**config.mk**
```make
export PLATFORM = asap7
export DESIGN_NAME = rf_wport_arbiter
export DESIGN_NICKNAME = d
export VERILOG_FILES = /design/src/rtl/rf_wport_arbiter_pkg.sv /design/src/rtl/rf_wport_arbiter_wport_fifo.sv /design/src/rtl/rf_wport_arbiter.sv
export SDC_FILE = /design/constraint.sdc
export NUM_CORES = 1
export LEC_CHECK = 0
export BUFFER_PORTS_ARGS = -buffer_cell BUFx2_ASAP7_75t_R
export CORE_MARGIN = 1
export CORE_UTILIZATION = 55
export CORNER = TC
export DETAILED_ROUTE_END_ITERATION = 8
export PLACE_DENSITY_LB_ADDON = 0.05
export SLEW_MARGIN = 20
export SYNTH_ARGS = -nofsm -noshare
export SYNTH_HDL_FRONTEND = slang
export SYNTH_HIERARCHICAL = 1
export SYNTH_MINIMUM_KEEP_SIZE = 0
export SYNTH_SLANG_ARGS = --single-unit
```
**constraint.sdc**
```tcl
# times in ps, capacitances in fF
create_clock -name clk -period 440 [get_ports clk]
set_clock_uncertainty 15 [all_clocks]
set_input_delay 88 -clock clk [delete_from_list [all_inputs] [get_ports clk]]
set_output_delay 88 -clock clk [all_outputs]
set_load 0.5 [all_outputs]
```
**src/rtl/rf_wport_arbiter_pkg.sv**
```systemverilog
`default_nettype none
// ============================================================================
// Module      : rf_wport_arbiter_pkg
// Description : Shared widths and the buffered MDU result entry type.
// Revision    : 1.0 - initial release
// ============================================================================
package rf_wport_arbiter_pkg;

    localparam int REG_W  = 5;
    localparam int DATA_W = 32;
    localparam logic [REG_W-1:0] REG_ZERO = 5'd0;

    typedef struct packed {
        logic              valid;
        logic [REG_W-1:0]  addr;
        logic [DATA_W-1:0] data;
    } wport_entry_t;

endpackage
`default_nettype wire

```
**src/rtl/rf_wport_arbiter_wport_fifo.sv**
```systemverilog
`default_nettype none
// ============================================================================
// Module      : wport_fifo
// Description : MDU result buffer with per-entry valid bits and address kill.
// Revision    : 1.0 - initial release
// ============================================================================
module wport_fifo
    import rf_wport_arbiter_pkg::*;
#(
    parameter int DEPTH   = 2,
    parameter int PTR_W   = $clog2(DEPTH),
    parameter int COUNT_W = PTR_W + 1
) (
    input  logic               clk,
    input  logic               rst,
    input  logic               push,
    input  wport_entry_t       push_entry,
    input  logic               pop,
    input  logic               kill_en,
    input  logic [REG_W-1:0]   kill_addr,
    output wport_entry_t       head,
    output logic [COUNT_W-1:0] count
);

    wport_entry_t       r_mem [DEPTH];
    logic [PTR_W-1:0]   r_rd_ptr;
    logic [PTR_W-1:0]   r_wr_ptr;
    logic [COUNT_W-1:0] r_count;

    assign head  = r_mem[r_rd_ptr];
    assign count = r_count;

    always_ff @(posedge clk) begin
        if (rst) begin
            r_rd_ptr <= '0;
            r_wr_ptr <= '0;
            r_count  <= '0;
            for (int i = 0; i < DEPTH; i++) begin
                r_mem[i].valid <= 1'b0;
            end
        end else begin
            // A younger WB write to the same register supersedes the buffered result.
            for (int i = 0; i < DEPTH; i++) begin
                if (kill_en && r_mem[i].valid && (r_mem[i].addr == kill_addr)) begin
                    r_mem[i].valid <= 1'b0;
                end
            end
            if (pop) begin
                r_mem[r_rd_ptr].valid <= 1'b0;
                r_rd_ptr              <= r_rd_ptr + 1'b1;
            end
            if (push) begin
                r_mem[r_wr_ptr] <= push_entry;
                r_wr_ptr        <= r_wr_ptr + 1'b1;
            end
            case ({push, pop})
                2'b10:   r_count <= r_count + 1'b1;
                2'b01:   r_count <= r_count - 1'b1;
                default: r_count <= r_count;
            endcase
        end
    end

endmodule
`default_nettype wire

```
**src/rtl/rf_wport_arbiter.sv**
```systemverilog
`default_nettype none
// ============================================================================
// Module      : rf_wport_arbiter
// Description : Regfile write-port arbiter: WB priority, buffered MDU results.
// Revision    : 1.0 - initial release
// ============================================================================
module rf_wport_arbiter
    import rf_wport_arbiter_pkg::*;
#(
    parameter int DEPTH    = 2,
    parameter int MAX_WAIT = 4,
    parameter int CNT_W    = 3
) (
    input  logic              clk,
    input  logic              rst,
    input  logic              wb_we,
    input  logic [REG_W-1:0]  wb_waddr,
    input  logic [DATA_W-1:0] wb_wdata,
    input  logic              mdu_valid,
    output logic              mdu_ready,
    input  logic [REG_W-1:0]  mdu_waddr,
    input  logic [DATA_W-1:0] mdu_wdata,
    output logic              rf_we,
    output logic [REG_W-1:0]  rf_waddr,
    output logic [DATA_W-1:0] rf_wdata,
    output logic              stall_req,
    output logic              mdu_pending
);

    localparam int PTR_W   = $clog2(DEPTH);
    localparam int COUNT_W = PTR_W + 1;
    localparam logic [COUNT_W-1:0] c_DEPTH    = COUNT_W'(DEPTH);
    localparam logic [CNT_W-1:0]   c_MAX_WAIT = CNT_W'(MAX_WAIT);

    logic               w_wb_act;
    logic               w_push;
    logic               w_pop;
    wport_entry_t       w_push_entry;
    wport_entry_t       w_head;
    logic [COUNT_W-1:0] w_count;
    logic [CNT_W-1:0]   r_wait_cnt;
    logic               r_stall_req;

    assign w_wb_act    = wb_we && (wb_waddr != REG_ZERO);
    assign mdu_ready   = (w_count < c_DEPTH);
    assign mdu_pending = (w_count != '0);
    assign w_push      = mdu_valid && mdu_ready;
    assign w_pop       = !w_wb_act && mdu_pending;
    assign stall_req   = r_stall_req;

    // $0 results and results already overwritten by this cycle's WB go in invalid.
    assign w_push_entry.valid = (mdu_waddr != REG_ZERO)
                              && !(w_wb_act && (mdu_waddr == wb_waddr));
    assign w_push_entry.addr  = mdu_waddr;
    assign w_push_entry.data  = mdu_wdata;

    wport_fifo #(
        .DEPTH (DEPTH)
    ) u_fifo (
        .clk        (clk),
        .rst        (rst),
        .push       (w_push),
        .push_entry (w_push_entry),
        .pop        (w_pop),
        .kill_en    (w_wb_act),
        .kill_addr  (wb_waddr),
        .head       (w_head),
        .count      (w_count)
    );

    always_comb begin
        rf_we    = 1'b0;
        rf_waddr = REG_ZERO;
        rf_wdata = '0;
        if (w_wb_act) begin
            rf_we    = !rst;
            rf_waddr = wb_waddr;
            rf_wdata = wb_wdata;
        end else if (mdu_pending && w_head.valid) begin
            rf_we    = !rst;
            rf_waddr = w_head.addr;
            rf_wdata = w_head.data;
        end
    end

    always_ff @(posedge clk) begin
        if (rst) begin
            r_wait_cnt  <= '0;
            r_stall_req <= 1'b0;
        end else begin
            if (w_pop || !mdu_pending) begin
                r_wait_cnt <= '0;
            end else if (r_wait_cnt < c_MAX_WAIT) begin
                r_wait_cnt <= r_wait_cnt + 1'b1;
            end
            if (w_pop) begin
                r_stall_req <= 1'b0;
            end else if (r_wait_cnt == c_MAX_WAIT) begin
                r_stall_req <= 1'b1;
            end
        end
    end

endmodule
`default_nettype wire

```
**asap7_excerpts/config.mk**
```make
# From asap7/config.mk (excerpt)
# A value set with ?= is a default, which the design's own settings replace.
export DONT_USE_CELLS          = *x1p*_ASAP7* *xp*_ASAP7*
export DONT_USE_CELLS          += SDF* ICG*
export MIN_ROUTING_LAYER       ?= M2
export MIN_CLK_ROUTING_LAYER   ?= M4
export MAX_ROUTING_LAYER       ?= M7
```
**asap7_excerpts/tech.lef**
```lef
# From asap7/lef/asap7_tech_1x_201209.lef (excerpt)
LAYER M1
  TYPE ROUTING ;
  DIRECTION VERTICAL ;
  PITCH 0.036 ;
  WIDTH 0.018 ;
END M1
LAYER M2
  TYPE ROUTING ;
  DIRECTION HORIZONTAL ;
  WIDTH 0.018 ;
  PITCH 0.045 0.036 ;
END M2
LAYER M3
  TYPE ROUTING ;
  DIRECTION VERTICAL ;
  PITCH 0.036 ;
  WIDTH 0.018 ;
END M3
LAYER M4
  TYPE ROUTING ;
  DIRECTION HORIZONTAL ;
  PITCH 0.048 ;
  WIDTH 0.024 ;
END M4
LAYER M5
  TYPE ROUTING ;
  DIRECTION VERTICAL ;
  PITCH 0.048 ;
  WIDTH 0.024 ;
END M5
LAYER M6
  TYPE ROUTING ;
  DIRECTION HORIZONTAL ;
  PITCH 0.064 ;
  WIDTH 0.032 ;
END M6
LAYER M7
  TYPE ROUTING ;
  DIRECTION VERTICAL ;
  PITCH 0.064 ;
  WIDTH 0.032 ;
  TYPE ROUTING ;
  DIRECTION VERTICAL ;
END M7
# From asap7/lef/asap7sc7p5t_28_R_1x_220121a.lef (excerpt)
SITE asap7sc7p5t
  CLASS CORE ;
  SIZE 0.054 BY 0.270 ;
END asap7sc7p5t
```
**asap7_excerpts/setRC.tcl**
```tcl
# From asap7/setRC.tcl (excerpt)
# Resistance in kohm and capacitance in fF, per um of wire. Final timing uses extracted values instead.
set_layer_rc -layer M2 -resistance 4.62311E-02 -capacitance 1.84542E-01
set_layer_rc -layer M3 -resistance 3.63251E-02 -capacitance 1.53955E-01
set_layer_rc -layer M4 -resistance 2.03083E-02 -capacitance 1.89434E-01
set_layer_rc -layer M5 -resistance 1.93005E-02 -capacitance 1.71593E-01
set_layer_rc -layer M6 -resistance 1.18619E-02 -capacitance 1.76146E-01
set_layer_rc -layer M7 -resistance 1.25311E-02 -capacitance 1.47030E-01
set_wire_rc -signal -resistance 3.23151E-02 -capacitance 1.73323E-01
set_wire_rc -clock -resistance 5.13971E-02 -capacitance 1.44549E-01
```
**asap7_excerpts/cells.lib**
```liberty
/* An excerpt, not the whole library; the values are those that the flow read. It holds, for a
   selection of cell families, the type with the most instances after synthesis of run 1. Some cells
   of the worst setup path after layout of run 1 are included. Some of that path's arcs have their
   delay table, in full. The other tables are samples, cut to their first index points. Units and
   nominal conditions, the same in each file, are given once. Everything else is left out. */
/* asap7/lib/NLDM/asap7sc7p5t_AO_RVT_TT_nldm_211120.lib.gz */
library (asap7sc7p5t_AO_RVT_TT_nldm_211120) {
  delay_model : table_lookup;
  capacitive_load_unit (1,ff);
  leakage_power_unit : "1pW";
  time_unit : "1ps";
  voltage_unit : "1V";
  input_threshold_pct_fall : 50;
  input_threshold_pct_rise : 50;
  nom_temperature : 25;
  nom_voltage : 0.7;
  output_threshold_pct_fall : 50;
  output_threshold_pct_rise : 50;
  slew_lower_threshold_pct_fall : 10;
  slew_lower_threshold_pct_rise : 10;
  slew_upper_threshold_pct_fall : 90;
  slew_upper_threshold_pct_rise : 90;
  operating_conditions (PVT_0P7V_25C) {
    process : 1;
    temperature : 25;
    voltage : 0.7;
  }
  cell (AO21x1_ASAP7_75t_R) {
    area : 0.08748;
    leakage_power () {
      value : 121.333;
    }
    pin (Y) {
      direction : output;
      function : "(A1 * A2) + (B)";
    }
    pin (A1) {
      direction : input;
      capacitance : 0.556025;
      rise_capacitance : 0.556025;
      fall_capacitance : 0.547479;
    }
    pin (A2) {
      direction : input;
      capacitance : 0.57002;
      rise_capacitance : 0.57002;
      fall_capacitance : 0.56961;
    }
    pin (B) {
      direction : input;
      capacitance : 0.570737;
      rise_capacitance : 0.56451;
      fall_capacitance : 0.570737;
    }
  }
}
/* asap7/lib/NLDM/asap7sc7p5t_INVBUF_RVT_TT_nldm_220122.lib.gz */
library (asap7sc7p5t_INVBUF_RVT_TT_nldm_211120) {
  lu_table_template (delay_template_7x7_x1) {
    variable_1 : input_net_transition;
    variable_2 : total_output_net_capacitance;
  }
  cell (BUFx2_ASAP7_75t_R) {
    area : 0.0729;
    pin (Y) {
      direction : output;
      function : "A";
      timing () {
        related_pin : "A";
        timing_sense : positive_unate;
        timing_type : combinational;
        cell_rise (delay_template_7x7_x1) {
          index_1 ("5, 10, 20, 40, 80, 160, 320");
          index_2 ("1.44, 2.88, 5.76, 11.52, 23.04, 46.08, 92.16");
          values ( \
            "17.1391, 20.4947, 26.5415, 38.1179, 60.9729, 106.576, 197.685", \
            "18.9382, 22.2233, 28.3809, 39.8884, 62.7182, 108.327, 199.436", \
            "22.2077, 25.515, 31.5351, 43.0399, 65.9169, 111.526, 202.637", \
            "27.6291, 31.04, 37.1229, 48.6769, 71.4952, 117.088, 208.215", \
            "34.9755, 38.488, 44.615, 56.2311, 79.1033, 124.755, 215.846", \
            "44.65, 48.4698, 54.6971, 66.3408, 89.2373, 135.164, 226.117", \
            "56.8816, 61.3067, 67.9985, 79.7046, 102.412, 148.057, 239.265" \
          );
        }
      }
    }
    pin (A) {
      direction : input;
      capacitance : 0.534279;
      rise_capacitance : 0.534279;
      fall_capacitance : 0.53423;
    }
  }
  cell (INVx1_ASAP7_75t_R) {
    area : 0.04374;
    leakage_power () {
      value : 51.1588;
    }
    pin (Y) {
      direction : output;
      function : "!A";
    }
    pin (A) {
      direction : input;
      capacitance : 0.619928;
      rise_capacitance : 0.619928;
      fall_capacitance : 0.619647;
    }
  }
}
/* asap7/lib/NLDM/asap7sc7p5t_SEQ_RVT_TT_nldm_220123.lib */
library (asap7sc7p5t_SEQ_RVT_TT_nldm_220123) {
  lu_table_template (delay_template_7x7) {
    variable_1 : input_net_transition;
    variable_2 : total_output_net_capacitance;
  }
  power_lut_template (passive_power_template_7x1) {
    variable_1 : input_transition_time;
  }
  cell (DFFHQNx1_ASAP7_75t_R) {
    area : 0.2916;
    leakage_power () {
      value : 229.737;
    }
    pin (QN) {
      direction : output;
      function : "IQN";
    }
    pin (CLK) {
      direction : input;
      capacitance : 0.474736;
      rise_capacitance : 0.474467;
      fall_capacitance : 0.474736;
      internal_power () {
        when : "(!D * !QN)";
        fall_power (passive_power_template_7x1) {
          index_1 ("5, 10");
          values ( \
            "0.573837, 0.570405" \
          );
        }
      }
    }
    pin (D) {
      direction : input;
      capacitance : 0.558822;
      rise_capacitance : 0.558822;
      fall_capacitance : 0.555706;
    }
    ff (IQN,IQNN) {
      clocked_on : "CLK";
      next_state : "!D";
    }
  }
  cell (DFFHQNx2_ASAP7_75t_R) {
    area : 0.30618;
    pin (QN) {
      direction : output;
      function : "IQN";
      timing () {
        related_pin : "CLK";
        timing_sense : non_unate;
        timing_type : rising_edge;
        cell_fall (delay_template_7x7) {
          index_1 ("5, 10, 20, 40, 80, 160, 320");
          index_2 ("1.44, 2.88, 5.76, 11.52, 23.04, 46.08, 92.16");
          values ( \
            "56.9558, 62.9899, 72.3888, 86.116, 108.148, 147.468, 223.07", \
            "58.7106, 64.7409, 74.138, 87.8668, 109.908, 149.25, 224.819", \
            "62.0202, 68.0518, 77.445, 91.1746, 113.219, 152.559, 228.128", \
            "67.6857, 73.7106, 83.1076, 96.8401, 118.874, 158.205, 233.794", \
            "75.4957, 81.5261, 90.9239, 104.661, 126.75, 166.058, 241.624", \
            "85.8979, 91.923, 101.313, 115.049, 137.086, 176.45, 252.002", \
            "99.8237, 105.834, 115.222, 128.96, 151.034, 190.395, 266.077" \
          );
        }
      }
    }
    pin (CLK) {
      direction : input;
      capacitance : 0.474859;
      rise_capacitance : 0.474859;
      fall_capacitance : 0.474516;
    }
    pin (D) {
      direction : input;
      capacitance : 0.559029;
      rise_capacitance : 0.559029;
      fall_capacitance : 0.555874;
    }
    ff (IQN,IQNN) {
      clocked_on : "CLK";
      next_state : "!D";
    }
  }
}
/* asap7/lib/NLDM/asap7sc7p5t_SIMPLE_RVT_TT_nldm_211120.lib.gz */
library (asap7sc7p5t_SIMPLE_RVT_TT_nldm_211120) {
  lu_table_template (delay_template_7x7_x1) {
    variable_1 : input_net_transition;
    variable_2 : total_output_net_capacitance;
  }
  power_lut_template (power_template_7x7_x1) {
    variable_1 : input_transition_time;
    variable_2 : total_output_net_capacitance;
  }
  cell (AND2x2_ASAP7_75t_R) {
    area : 0.08748;
    leakage_power () {
      value : 149.786;
    }
    pin (Y) {
      direction : output;
      function : "(A * B)";
      timing () {
        related_pin : "A";
        timing_sense : positive_unate;
        timing_type : combinational;
        cell_rise (delay_template_7x7_x1) {
          index_1 ("5, 10, 20, 40, 80, 160, 320");
          index_2 ("1.44, 2.88, 5.76, 11.52, 23.04, 46.08, 92.16");
          values ( \
            "19.6216, 23.2398, 29.5261, 41.2692, 64.2117, 109.877, 201.055", \
            "20.8447, 24.452, 30.7625, 42.4974, 65.4453, 111.108, 202.296", \
            "23.1758, 26.7769, 33.0713, 44.8158, 67.7661, 113.436, 204.627", \
            "27.0086, 30.6699, 37.0588, 48.8393, 71.7961, 117.465, 208.665", \
            "32.5151, 36.3332, 42.7729, 54.6231, 77.6868, 123.309, 214.527", \
            "39.8193, 43.8073, 50.371, 62.3047, 85.3801, 131.204, 222.435", \
            "48.5292, 52.9211, 59.8554, 71.9447, 95.0165, 140.764, 232.079" \
          );
        }
      }
    }
    pin (A) {
      direction : input;
      capacitance : 0.483326;
      rise_capacitance : 0.483326;
      fall_capacitance : 0.470103;
    }
    pin (B) {
      direction : input;
      capacitance : 0.526322;
      rise_capacitance : 0.526025;
      fall_capacitance : 0.526322;
    }
  }
  cell (NOR2x1_ASAP7_75t_R) {
    area : 0.08748;
    leakage_power () {
      value : 82.0628;
    }
    pin (Y) {
      direction : output;
      function : "(!A * !B)";
      internal_power () {
        related_pin : "B";
        rise_power (power_template_7x7_x1) {
          index_1 ("5, 10, 20");
          index_2 ("0.72, 1.44, 2.88");
          values ( \
            "0.228081, 0.232551, 0.235763", \
            "0.22085, 0.227728, 0.229636", \
            "0.215885, 0.21955, 0.223622" \
          );
        }
      }
    }
    pin (A) {
      direction : input;
      capacitance : 1.00136;
      rise_capacitance : 0.963743;
      fall_capacitance : 1.00136;
    }
    pin (B) {
      direction : input;
      capacitance : 1.01718;
      rise_capacitance : 1.01718;
      fall_capacitance : 1.01471;
    }
  }
}
```
# Word-level counts from Yosys, hierarchy flattened

Memory sizes are Yosys's and may differ from the RTL's. A register that Yosys moved wholly into a read port is not among the register bits.
Cells that the tools add are included.

Register bits: 8
Bits in latches: 0
Bits in writable memories: 76
Memory bits (read-only): 0
Bits of input ports: 78
Output and inout bits: 41
Logic and storage cells: 71
Memories: 1

Memory list:

| name         | words | width | rd ports | clocked after Yosys merged registers in | write ports | line                              | text |
|---|---|---|---|---|---|---|---|
| u_fifo.r_mem | 2     | 38    | 3        | 1                                       | 3           | rf_wport_arbiter_wport_fifo.sv:25 | `wport_entry_t r_mem [DEPTH];` |

Add/subtract/negate cells: 5
Multiply operators: 0
Div/mod/pow operators: 0
$lt $le $gt $ge: 2
Eq/ne operators: 6
Shift-type cells: 0
Muxes and demuxes: 28
Bitwise gates (word level): 2
Reduce and logical (&&, ||, !) cells: 22

Operators by type and width:

| cell                | number |
|---|---|
| $mux 32             | 2 |
| $mux 38             | 1 |
| $reduce_or 38->1    | 1 |
| $mux 1              | 21 |
| $eq 5x5->1          | 3 |
| $logic_and 1x1->1   | 10 |
| $mux 5              | 2 |
| $reduce_bool 5->1   | 2 |
| $logic_not 1->1     | 4 |
| $pmux 2 s2          | 1 |
| $reduce_bool 2->1   | 2 |
| $reduce_or 2->1     | 2 |
| $add 3x1->3 const B | 1 |
| $eq 3x3->1 const B  | 1 |
| $lt 3x3->1 const B  | 1 |
| $add 1x1->1 const B | 2 |
| $add 2x1->2 const B | 1 |
| $eq 2x1->1 const B  | 1 |
| $eq 2x2->1 const B  | 1 |
| $lt 2x2->1 const B  | 1 |
| $mux 2              | 1 |
| $or 1x1->1          | 2 |
| $sub 2x1->2 const B | 1 |
| $logic_or 1x1->1    | 1 |

# Depth between registers and ports, before layout

Gate-level depths: netlist of run 1.

Word-level depth: 9
Mapped depth: 9
Gate-level depth less buffers: 7

# By module

The synthesis of run 1 kept the hierarchy.

Modules (own cells, without submodules):

| module           | times used | cells each | area each (um2) | seq. area each (um2) |
|---|---|---|---|---|
| wport_fifo       | 1          | 410        | 53.275          | 23.620 |
| rf_wport_arbiter | 1          | 164        | 16.388          | 1.166 |

# Worst setup path before layout of run 1

No wires, ideal clock.

Path type: reg2out
Start point: register (tool-made name)
End point: output port rf_waddr[0]
Arrival: 253.8 ps
Required time: 337.0 ps
Path slack: 83.2 ps
Cell stages (with the launch flop): 9
Buffers on the path: 3
Cell sequence: DFFHQNx1 -> BUFx2 -> NAND2x1 -> OA21x2 -> OA21x2 -> BUFx2 -> BUFx2 -> AND2x2 -> AO21x2

RTL lines:

| item      | line                   | text |
|---|---|---|
| to (decl) | rf_wport_arbiter.sv:24 | `output logic [REG_W-1:0] rf_waddr,` |

# The excerpt's cells in the synthesized netlist of run 1

Cells by type:

| cell                          | number | area of all instances (um2) |
|---|---|---|
| DFFHQNx1                      | 85     | 24.786 |
| NOR2x1                        | 75     | 6.561 |
| AO21x1                        | 73     | 6.386 |
| INVx1                         | 49     | 2.143 |
| AND2x2                        | 47     | 4.112 |
| BUFx2                         | 19     | 1.385 |
| types not in the excerpt (23) | 226    | 24.290 |
| total                         | 574    | 69.663 |

# Worst setup path after layout of run 1, arc by arc

Loads are pin plus wire capacitance. Wire resistance can move a delay away from a plain table lookup.

Path type: reg2out
Clock arrival at the launching flip-flop: 63.4 ps

Arc by arc:

| cell     | pins      | edge in and out | input wire delay (ps) | input transition (ps) | fanout | load capacitance (fF) | cell delay (ps) |
|---|---|---|---|---|---|---|---|
| DFFHQNx2 | CLK to QN | rise to fall    | 0.0                   | 24.5                  | 5      | 4.85                  | 75.4 |
| BUFx6f   | A to Y    | fall to fall    | 0.5                   | 39.5                  | 72     | 65.57                 | 38.6 |
| NAND2x1  | A to Y    | fall to rise    | 58.9                  | 193.5                 | 1      | 0.67                  | 43.4 |
| OA21x2   | B to Y    | rise to rise    | 0.0                   | 42.9                  | 1      | 0.65                  | 27.7 |
| AND2x2   | A to Y    | rise to rise    | 0.1                   | 14.6                  | 1      | 0.87                  | 20.5 |
| AO21x2   | A2 to Y   | rise to rise    | 0.1                   | 11.3                  | 1      | 0.61                  | 20.1 |
| BUFx2    | A to Y    | rise to rise    | 0.1                   | 8.8                   | 1      | 0.67                  | 16.7 |

Arrival: 365.6 ps
Required time: 337.0 ps
Path slack: -28.6 ps

==> results of run 1 <==
==> layout by cell type (no fill, tap or decap), types with 3 or more instances in the layout <==
cell,Yosys,routed
AND2x2,47,47
AND3x1,36,36
AO21x1,73,73
AO21x2,38,38
BUFx2,19,119
BUFx3,11,5
BUFx4,0,9
BUFx6f,5,4
DFFHQNx1,85,84
INVx1,49,49
INVx3,1,3
NAND2x1,42,42
NOR2x1,75,75
OA21x2,46,47
OAI21x1,3,3
OR3x1,3,3
OR5x1,4,4
XNOR2x2,7,7
XOR2x2,10,10
==> sequential cells by signal (all words and copies together), names as in the netlist, named ones only <==
register         flops
stall_req            1
u_fifo/count         2
r_wait_cnt           3
u_fifo/r_mem        76
u_fifo/r_wr_ptr      1
u_fifo/r_rd_ptr      1
==> power by group through the flow <==
stage / logic [mW] / clock network, mW / registers [mW]
6_report: 0.484 / 0.144 / 0.498
5_1_grt: 0.511 / 0.152 / 0.505
4_1_cts: 0.486 / 0.145 / 0.498
3_5_place_dp: 0.481 / 0 / 0.509
3_3_place_gp: 0.476 / 0 / 0.507
2_1_floorplan: 0.443 / 0 / 0.503
==> kinds of logic (layout without fill, tap and decap cells) <==
| group | after synthesis | after routing |
|---|---|---|
| xor gates and xnor gates | 17 | 17 |
| DFF | 85 | 85 |
| AOI/OAI and AO/OA | 165 | 166 |
| buffers and inverters | 92 | 194 |
| and+or+nand+nor | 215 | 215 |
==> metrics by stage <==
step	power (mW)	hold slack (ps)	setup slack [ps]	instance area [um2]	setup TNS, ps
2_1_floorplan	0.9454	50.88	83.22	69.66	0
3_3_place_gp	0.9836	53.77	41.19	77.04	0
3_5_place_dp	0.9896	54.36	37.94	77.04	0
4_1_cts	1.130	25.43	15.49	78.92	0
5_1_grt	1.168	21.50	0.4961	78.92	0
6_report	1.125	27.73	-28.56	78.92	-271.7
==> final cells by class <==
cell class	count	area [um2]
fill	722	44.82
multi-input combinational	398	38.05
sequential	85	24.80
timing repair buffer	127	9.623
tap	82	2.391
inverter	51	2.274
clock buffer	14	1.633
clock inverter	2	0.1458
==> layer usage <==
layer / part of all wire [%] / vias up / routed length [um] / global-route usage, %
M3: 46 / 246 / 584 / 17.40
M5: 6.8 / 0 / 86 / 4.732
M2: 40 / 2490 / 510 / 19.37
M4: 7.3 / 91 / 93 / 2.991
M6: 0 / 0 / 0 / 0
M7: 0 / - / 0 / 0
M1: - / 2061 / - / -
==> worst min path at each step <==
stage                   startpoint  cells past startpoint                   to
2_1_floorplan  u_fifo/r_mem[0][37]                      2  u_fifo/r_mem[0][37]
3_3_place_gp   u_fifo/r_mem[0][37]                      2  u_fifo/r_mem[0][37]
3_5_place_dp   u_fifo/r_mem[0][37]                      2  u_fifo/r_mem[0][37]
4_1_cts               mdu_wdata[9]                      2   u_fifo/r_mem[1][9]
5_1_grt              mdu_wdata[29]                      2  u_fifo/r_mem[1][29]
6_report             mdu_wdata[29]                      2  u_fifo/r_mem[1][29]
==> metrics, run 1 <==
clock power share 12.8%; Crit Path Max Fanout 72; P&R area growth vs syn 13.29%; CP Capture Type primary output; final worst path period share 106.5%; worst r2r dst u_fifo/r_mem[1][15]; Hold Violations, Final 0; Peak Freq 2134 MHz; register share of total power 44.2%; hold buffers post-CTS 0; Core ar. 123.7 um2; status finished, violations left; vias 4888; worst hold path class input port to flop; # diodes 0; die width 13.25 um; CTS Buf Count 9; final setup margin -28.56 ps; Crit path required time 337 ps; Synth async-reset ratio 0%; Cell variety after synth 29; CP Buf/Inv Count 2; complex-gate fraction of the synthesized area 22.90%; first-pass GRT wire length 2073 um; CP delay by family, top flip-flops; final core occ 63.78%; combinational power share 43.0%; sequential fraction of the synthesis area 35.58%; DRC 0; # rows 41; Tightest Pin Transition 205.3 ps; H-Tree Depth 3; nets 750; Mapped Area 69.66 um2; commonest cells in the netlist DFFHQNx1, NOR2x1, AO21x1; count of pins over their slew limit 0; Crit Path Class flop to primary output; DRT iter0 DRCs 59; Synth top area share 35.58%; Net Sw Frac 31.33%; Initial Utilization 56.30%; CTS clk-pin slew, worst paths 26 ps; CP startpoint kind flop; Setup crit end rf_wdata[5]; DP Cell Count 742; area leader, netlist DFFHQNx1; Final Critical Period 468.6 ps; Post-Layout Cell Count 759; final antenna-violating net count 0; Sw Pwr 0.3525 mW; Worst path slowest cell DFFHQNx2; CTS tree done; largest cells by area after synthesis DFFHQNx1, NOR2x1, AO21x1; # clock sinks 85; DRT Pass-1 Iters 3; worst r2r src u_fifo/count[1]; share of layout cells above drive strength 1 44.31%; Post-DP HPWL 890.3 um; Post-Syn Instances 574; largest net degree at the start of global routing 73; IO buf count 118; CP cell instances BUFx6f, NAND2x1, OA21x2, AND2x2, AO21x2, BUFx2; post-synthesis xor/xnor area fraction 3.914%; FF-to-FF path depth 7; worst skew pair latency 64 ps; failing checks setup timing; flops & latches, synth 85; Lkg Pwr 66.98 nW; headroom to the max-slew limit 35.84%; grt ovf 0; critical path's largest stage delay 75 ps; FF-to-FF setup slack 126 ps; post-synthesis adder-cell area fraction 0%; clock root cell BUFx4; Avg Cell Area, Syn 0.1214 um2; Crit. path cell count 6; die area 175.7 um2; CTS max path bufs 2; top_reg_cell synth DFFHQNx1; PD cells 14260 mW/mm2; top-count cell post-synth DFFHQNx1; Syn Nets 652; largest family of logic cells by synthesized area simple AND/OR/NAND/NOR gates; WP data arrival 366 ps; Peak supply drop 8.532 mV; post-CTS setup buffers 0; total track usage 9.018%; wire length per cell 1.679 um; Power Internal 0.7727 mW; vias in the first global route 4739; via/cell ratio 6.440; RSZ-0062 raised after global routing false; simple-gate share of the synthesized area 27.67%; synth warn 33; Routed WL 1274 um; num ports 119; gpl congestion 0.5143; height of the die 13.25 um; cts repair resizes 0; final setup violation count 23; Max-cap violations 0
No activity file was read; power rests on OpenSTA's default activity.
==> run 2, diff against run 1 <==
--- a/config.mk
+++ b/config.mk
@@ -7,7 +7,7 @@
 export LEC_CHECK = 0
 export BUFFER_PORTS_ARGS = -buffer_cell BUFx2_ASAP7_75t_R
 export CORE_MARGIN = 1
-export CORE_UTILIZATION = 55
+export CORE_UTILIZATION = 45
 export CORNER = TC
 export DETAILED_ROUTE_END_ITERATION = 8
 export PLACE_DENSITY_LB_ADDON = 0.05
==> constraint.sdc (replaced) <==
# times in ps, capacitances in fF
create_clock -name clk -period 564 [get_ports clk]
set_clock_uncertainty 15 [all_clocks]
set_input_delay 112.8 -clock clk [delete_from_list [all_inputs] [get_ports clk]]
set_output_delay 112.8 -clock clk [all_outputs]
set_load 0.5 [all_outputs]
==> metrics, run 2 (synthesized netlist as in run 1, its figures left out) <==
worst r2r src u_fifo/count[1]; clock root cell BUFx4; Hold Crit Endpoint u_fifo/r_mem[0][11]; final setup violation count 0 (-100%); Lkg Pwr 65.96 nW (-1.5%); Peak supply drop 2.309 mV (-73%); headroom to the max-slew limit 37.52% (+1.7 points); final antenna-violating net count 0 (unchanged); Post-DP HPWL 918.2 um (+3.1%); Final Critical Period 465.0 ps; FF-to-FF setup slack 248 ps (+122 ps); total track usage 8.062% (-0.96 points); CTS tree done; # clock sinks 85 (unchanged); M3 wire len 579 um (-0.86%); vias 4839 (-1.0%); IO buf count 118 (unchanged); Top cell by count, worst path OA21x2; Routed WL 1341 um (+5.3%); max reg flops 76 (unchanged); Max-cap violations 0 (unchanged); commonest cells after routing, fill and taps aside BUFx2, DFFHQNx1, NOR2x1, AO21x1, INVx1; worst r2r dst u_fifo/r_mem[1][28]; wire length per cell 1.762 um (+5.0%); total power 0.8831 mW (-22%); PD cells 11240 mW/mm2 (-21%); die area 208.6 um2 (+19%); Crit Path Max Fanout 38 (-47%); Hold Crit Depth 2 (unchanged); height of the die 14.44 um (+9.0%); fill cell count 879 (+22%); CTS max path bufs 2 (unchanged); Hold Violations, Final 0 (unchanged); num ports 119 (unchanged); Tightest Pin Transition 199.9 ps (-5.373 ps); H-Tree Depth 3 (unchanged); CP Capture Type primary output; M4 wire length 101 um (+8.6%); gpl congestion 0.5547 (+7.9%); worst hold start mdu_wdata[11]; Crit Path Class flop to primary output; DRT iter0 DRCs 82 (+39%); critical path's largest stage delay 76 ps (about the same); Crit path required time 436 ps (+99 ps); RSZ-0062 raised after global routing false; DRC 0 (unchanged); via/cell ratio 6.359 (-1.3%); FF-to-FF path depth 6 (-1); # rows 45 (+9.8%); grt ovf 0 (unchanged); nets 744 (-0.80%); vias in the first global route 4746 (+0.15%); # diodes 0 (unchanged); worst hold path class input port to flop; die width 14.44 um (+9.0%); share of layout cells above drive strength 1 43.82% (-0.50 points); Core ar. 150.2 um2 (+21%); Final TNS setup 0 ps (+271.7 ps); Peak Freq 2150 MHz; first-pass GRT wire length 2188 um (+5.5%); CP startpoint kind flop; final worst path period share 82.45%; count of pins over their slew limit 0 (unchanged); Reg with most FFs u_fifo/r_mem; DRT Pass-1 Iters 4 (+1); CP cell instances NAND2x1, OA21x2, OA21x2, AND2x2, AO21x2, BUFx2; status completed; post-CTS setup buffers 0 (unchanged); CTS Buf Count 9 (unchanged); most common cell after layout, fill and taps aside BUFx2; largest net degree at the start of global routing 76 (+4.1%); cts repair resizes 0 (unchanged); Initial Utilization 46.37% (-9.9 points); M2 Routed Length 570 um (+12%); worst skew pair latency 64 ps (about the same); WP data arrival 337 ps (-28 ps); hold buffers post-CTS 0 (unchanged); CTS clk-pin slew, worst paths 26 ps (about the same); P&R area growth vs syn 12.83%; Worst path slowest cell OA21x2
-- run 2: cell types whose count changed in the layout (fill, tap and decap cells not counted) --
cell	delta
BUFx6f	-4
BUFx10	+2
BUFx3	-1
BUFx4f	-1
INVx3	-1
OA21x2	-1
-- run 2: how the worst max path moves through the flow --
| stage | slack (ps) | to | cells after the start |
|---|---|---|---|
| 5_1_grt | 79 | rf_wdata[15] | 6 |
| 6_report | 99 | rf_wdata[15] | 6 |
| 3_3_place_gp | 103 | rf_waddr[2] | 5 |
| 4_1_cts | 94 | rf_wdata[13] | 6 |
| 3_5_place_dp | 100 | rf_waddr[2] | 5 |
| 2_1_floorplan | 182 | rf_waddr[0] | 8 |
-- run 2: layout make-up --
cell class / count / area, um2 / share of cell area, %
inverters: 51 / 2.274 / 2.894
clock inverters: 1 / 0.07290 / 0.09275
clock buffers: 15 / 1.925 / 2.449
flip-flops and latches: 85 / 24.80 / 31.55
multi-input cells: 397 / 37.95 / 48.28
well taps: 90 / 2.624 / 3.339
repair buffers: 122 / 8.952 / 11.39
-- run 2: where the power goes --
part / switching [mW] / internal [mW]
clock network: 0.0589 / 0.0639
logic: 0.151 / 0.224
registers: 0.0643 / 0.322
total: 0.274 / 0.609
-- run 2: routing by layer --
layer | up-vias | part of all wire [%] | GRT usage, %
M7 | - | 0 | 0
M6 | 2 | 0 | 0
M5 | 4 | 6.6 | 4.126
M4 | 87 | 7.5 | 3.074
M3 | 225 | 43 | 14.85
M2 | 2474 | 43 | 17.68
M1 | 2047 | - | -
-- run 2: stage by stage --
| step | instance area, um2 | instances | util, % | hold slack (ps) | worst slack [ps] |
|---|---|---|---|---|---|
| finish | 78.60 | 761 | 52.31 | 52.38 | 98.97 |
| global route | 78.60 | 761 | 52.31 | 45.53 | 79.46 |
| CTS | 78.60 | 761 | 52.31 | 49.27 | 93.96 |
| detailed placement | 76.60 | 745 | 50.99 | 53.65 | 100.0 |
| global placement | 76.60 | 745 | 50.99 | 53.37 | 103.3 |
| floorplan | 69.66 | 574 | - | 50.88 | 182.4 |
-- run 2: critical path, delay by kind of cell, from the launching register on --
family / cells / cell delay, ps
buffers and inverters: 1 / 18
AOI/OAI and AO/OA: 3 / 120
and+or+nand+nor: 2 / 58
DFF: 1 / 71
==> run 3, diff against run 2 <==
==> constraint.sdc (replaced) <==
# times in ps, capacitances in fF
create_clock -name clk -period 410 [get_ports clk]
set_clock_uncertainty 15 [all_clocks]
set_input_delay 82 -clock clk [delete_from_list [all_inputs] [get_ports clk]]
set_output_delay 82 -clock clk [all_outputs]
set_load 0.5 [all_outputs]
==> metrics, run 3 (synthesized netlist as in run 1, its figures left out) <==
status completed; # rows 45 (unchanged); worst r2r dst u_fifo/r_mem[0][3]; Crit path required time 313 ps (-123 ps); H-Tree Depth 3 (unchanged); Hold Violations, Final 0 (unchanged); Final Critical Period 403.8 ps; final setup violation count 0 (unchanged); Sw Pwr 0.3815 mW (+39%); pre-CTS setup slack 19.44 ps (-80.59 ps); wire length per cell 1.760 um (-0.14%); fill cell count 819 (-6.8%); final setup margin 6.168 ps (-92.80 ps); DRT Pass-1 Iters 3 (-1); largest net degree at the start of global routing 73 (-3.9%); clock power share 15.4% (+1.5 points); via/cell ratio 6.366 (+0.12%); multi-input logic area 37.95 um2 (unchanged); Post-DP HPWL 965.4 um (+5.1%); IO buf count 118 (unchanged); Crit Path Class flop to primary output; grt ovf 0 (unchanged); Peak supply drop 4.033 mV (+75%); combinational power share 42.0% (-0.4 points); Lkg Pwr 69.05 nW (+4.7%); CP Capture Type primary output; worst skew pair latency 65 ps (about the same); Reg with most FFs u_fifo/r_mem; register area 24.80 um2 (unchanged); Peak Freq 2476 MHz; RSZ-0062 raised after global routing true; DRC 0 (unchanged); Setup crit end rf_wdata[20]; fin area 80.20 um2 (+2.0%); final antenna-violating net count 0 (unchanged); CTS clk-pin slew, worst paths 26 ps (about the same); height of the die 14.44 um (unchanged); PD cells 15630 mW/mm2 (+39%); count of pins over their slew limit 0 (unchanged); # clock sinks 85 (unchanged); gpl congestion 0.5528 (-0.34%); share of layout cells above drive strength 1 44.56% (+0.74 points); FF-to-FF setup slack 93 ps (-156 ps); die area 208.6 um2 (unchanged); CTS Buf Count 9 (unchanged); die width 14.44 um (unchanged); Post-Layout Cell Count 770 (+1.2%); CP startpoint kind flop; DP Area 77.59 um2 (+1.3%); DP Cell Count 753 (+1.1%); headroom to the max-slew limit 59.39% (+22 points); first-pass GRT wire length 2191 um (+0.14%); nets 754 (+1.3%); Core ar. 150.2 um2 (unchanged); clock root cell BUFx4; Crit Path Max Fanout 72 (+89%); Worst path slowest cell DFFHQNx2; Max-cap violations 0 (unchanged); Routed WL 1355 um (+1.0%); worst r2r src u_fifo/count[1]; worst hold path class input port to flop; most common cell after layout, fill and taps aside BUFx2; critical path's largest stage delay 72 ps (-4 ps); Tightest Pin Transition 129.9 ps (-70.00 ps); CTS max path bufs 2 (unchanged); WP data arrival 307 ps (-30 ps); commonest cells after routing, fill and taps aside BUFx2, DFFHQNx1, NOR2x1, AO21x1, INVx1; final worst path period share 98.50%; # diodes 0 (unchanged); total power 1.254 mW (+42%); register share of total power 42.6% (-1.1 points); Net Sw Frac 30.42% (-0.58 points); Power Internal 0.8724 mW (+43%); vias 4902 (+1.3%); CTS tree done; total track usage 8.108% (+0.047 points); num ports 119 (unchanged); DRT iter0 DRCs 109 (+33%); vias in the first global route 4804 (+1.2%); P&R area growth vs syn 15.13%; max reg flops 76 (unchanged); Initial Utilization 46.37% (unchanged); CP cell instances BUFx10, NAND2x1, OA21x2, AND2x2, AO21x2, BUFx2; FF-to-FF path depth 7 (+1); Final TNS setup 0 ps (unchanged)
run 3: repair_timing:
action | CTS | global route
endpoints found under the hold margin | 0 | 0
setup buffers | 2 | 0
hold buffers | 0 | 0
gates resized for setup | 3 | 0
setup endpoints to repair | 36 | 17
pin swaps | 0 | 0
run 3: how the worst min path moves through the flow:
stage | from | end | slack (ps) | depth (start not counted)
floorplan | u_fifo/r_mem[0][37] | u_fifo/r_mem[0][37] | 51 | 2
global placement | u_fifo/r_mem[0][37] | u_fifo/r_mem[0][37] | 54 | 2
detailed placement | u_fifo/r_mem[0][37] | u_fifo/r_mem[0][37] | 54 | 2
CTS | mdu_wdata[25] | u_fifo/r_mem[0][25] | 18 | 2
global route | mdu_wdata[29] | u_fifo/r_mem[1][29] | 15 | 2
finish | rst | stall_req | 21 | 2
run 3: final cells by class:
| type | count | area share [%] |
|---|---|---|
| Sequential cell | 85 | 30.92 |
| Inverter | 51 | 2.836 |
| Timing Repair Buffer | 132 | 12.72 |
| Tap cell | 90 | 3.272 |
| Multi-Input combinational cell | 397 | 47.32 |
| Clock buffer | 15 | 2.927 |
run 3: routing by layer:
metal,wire length [um],global-route usage (%)
M3,590,15.03
M6,0,0
M5,86,4.047
M4,110,3.074
M2,568,17.78
M7,0,0
run 3: stage by stage:
| step | hold WS, ps | util [%] |
|---|---|---|
| finish | 21.43 | 53.38 |
| global route | 15.15 | 53.38 |
| CTS | 17.80 | 53.38 |
| detailed placement | 53.69 | 51.64 |
| global placement | 54.27 | 51.64 |
| floorplan | 50.88 | - |
run 3: power groups by stage:
stage	Combinational, mW	Sequential [mW]	Clock (mW)
after floorplan	0.475	0.540	0
after global placement	0.518	0.545	0
after detailed placement	0.522	0.547	0
after CTS	0.529	0.535	0.197
after global routing	0.557	0.541	0.205
final	0.526	0.534	0.194
run 3: worst max-delay path: cells and delay by family, from the launching register on:
family,cells,cell delay [ps]
and+or+nand+nor,2,44
buffers and inverters,2,62
DFF,1,72
AOI/OAI and AO/OA,2,44
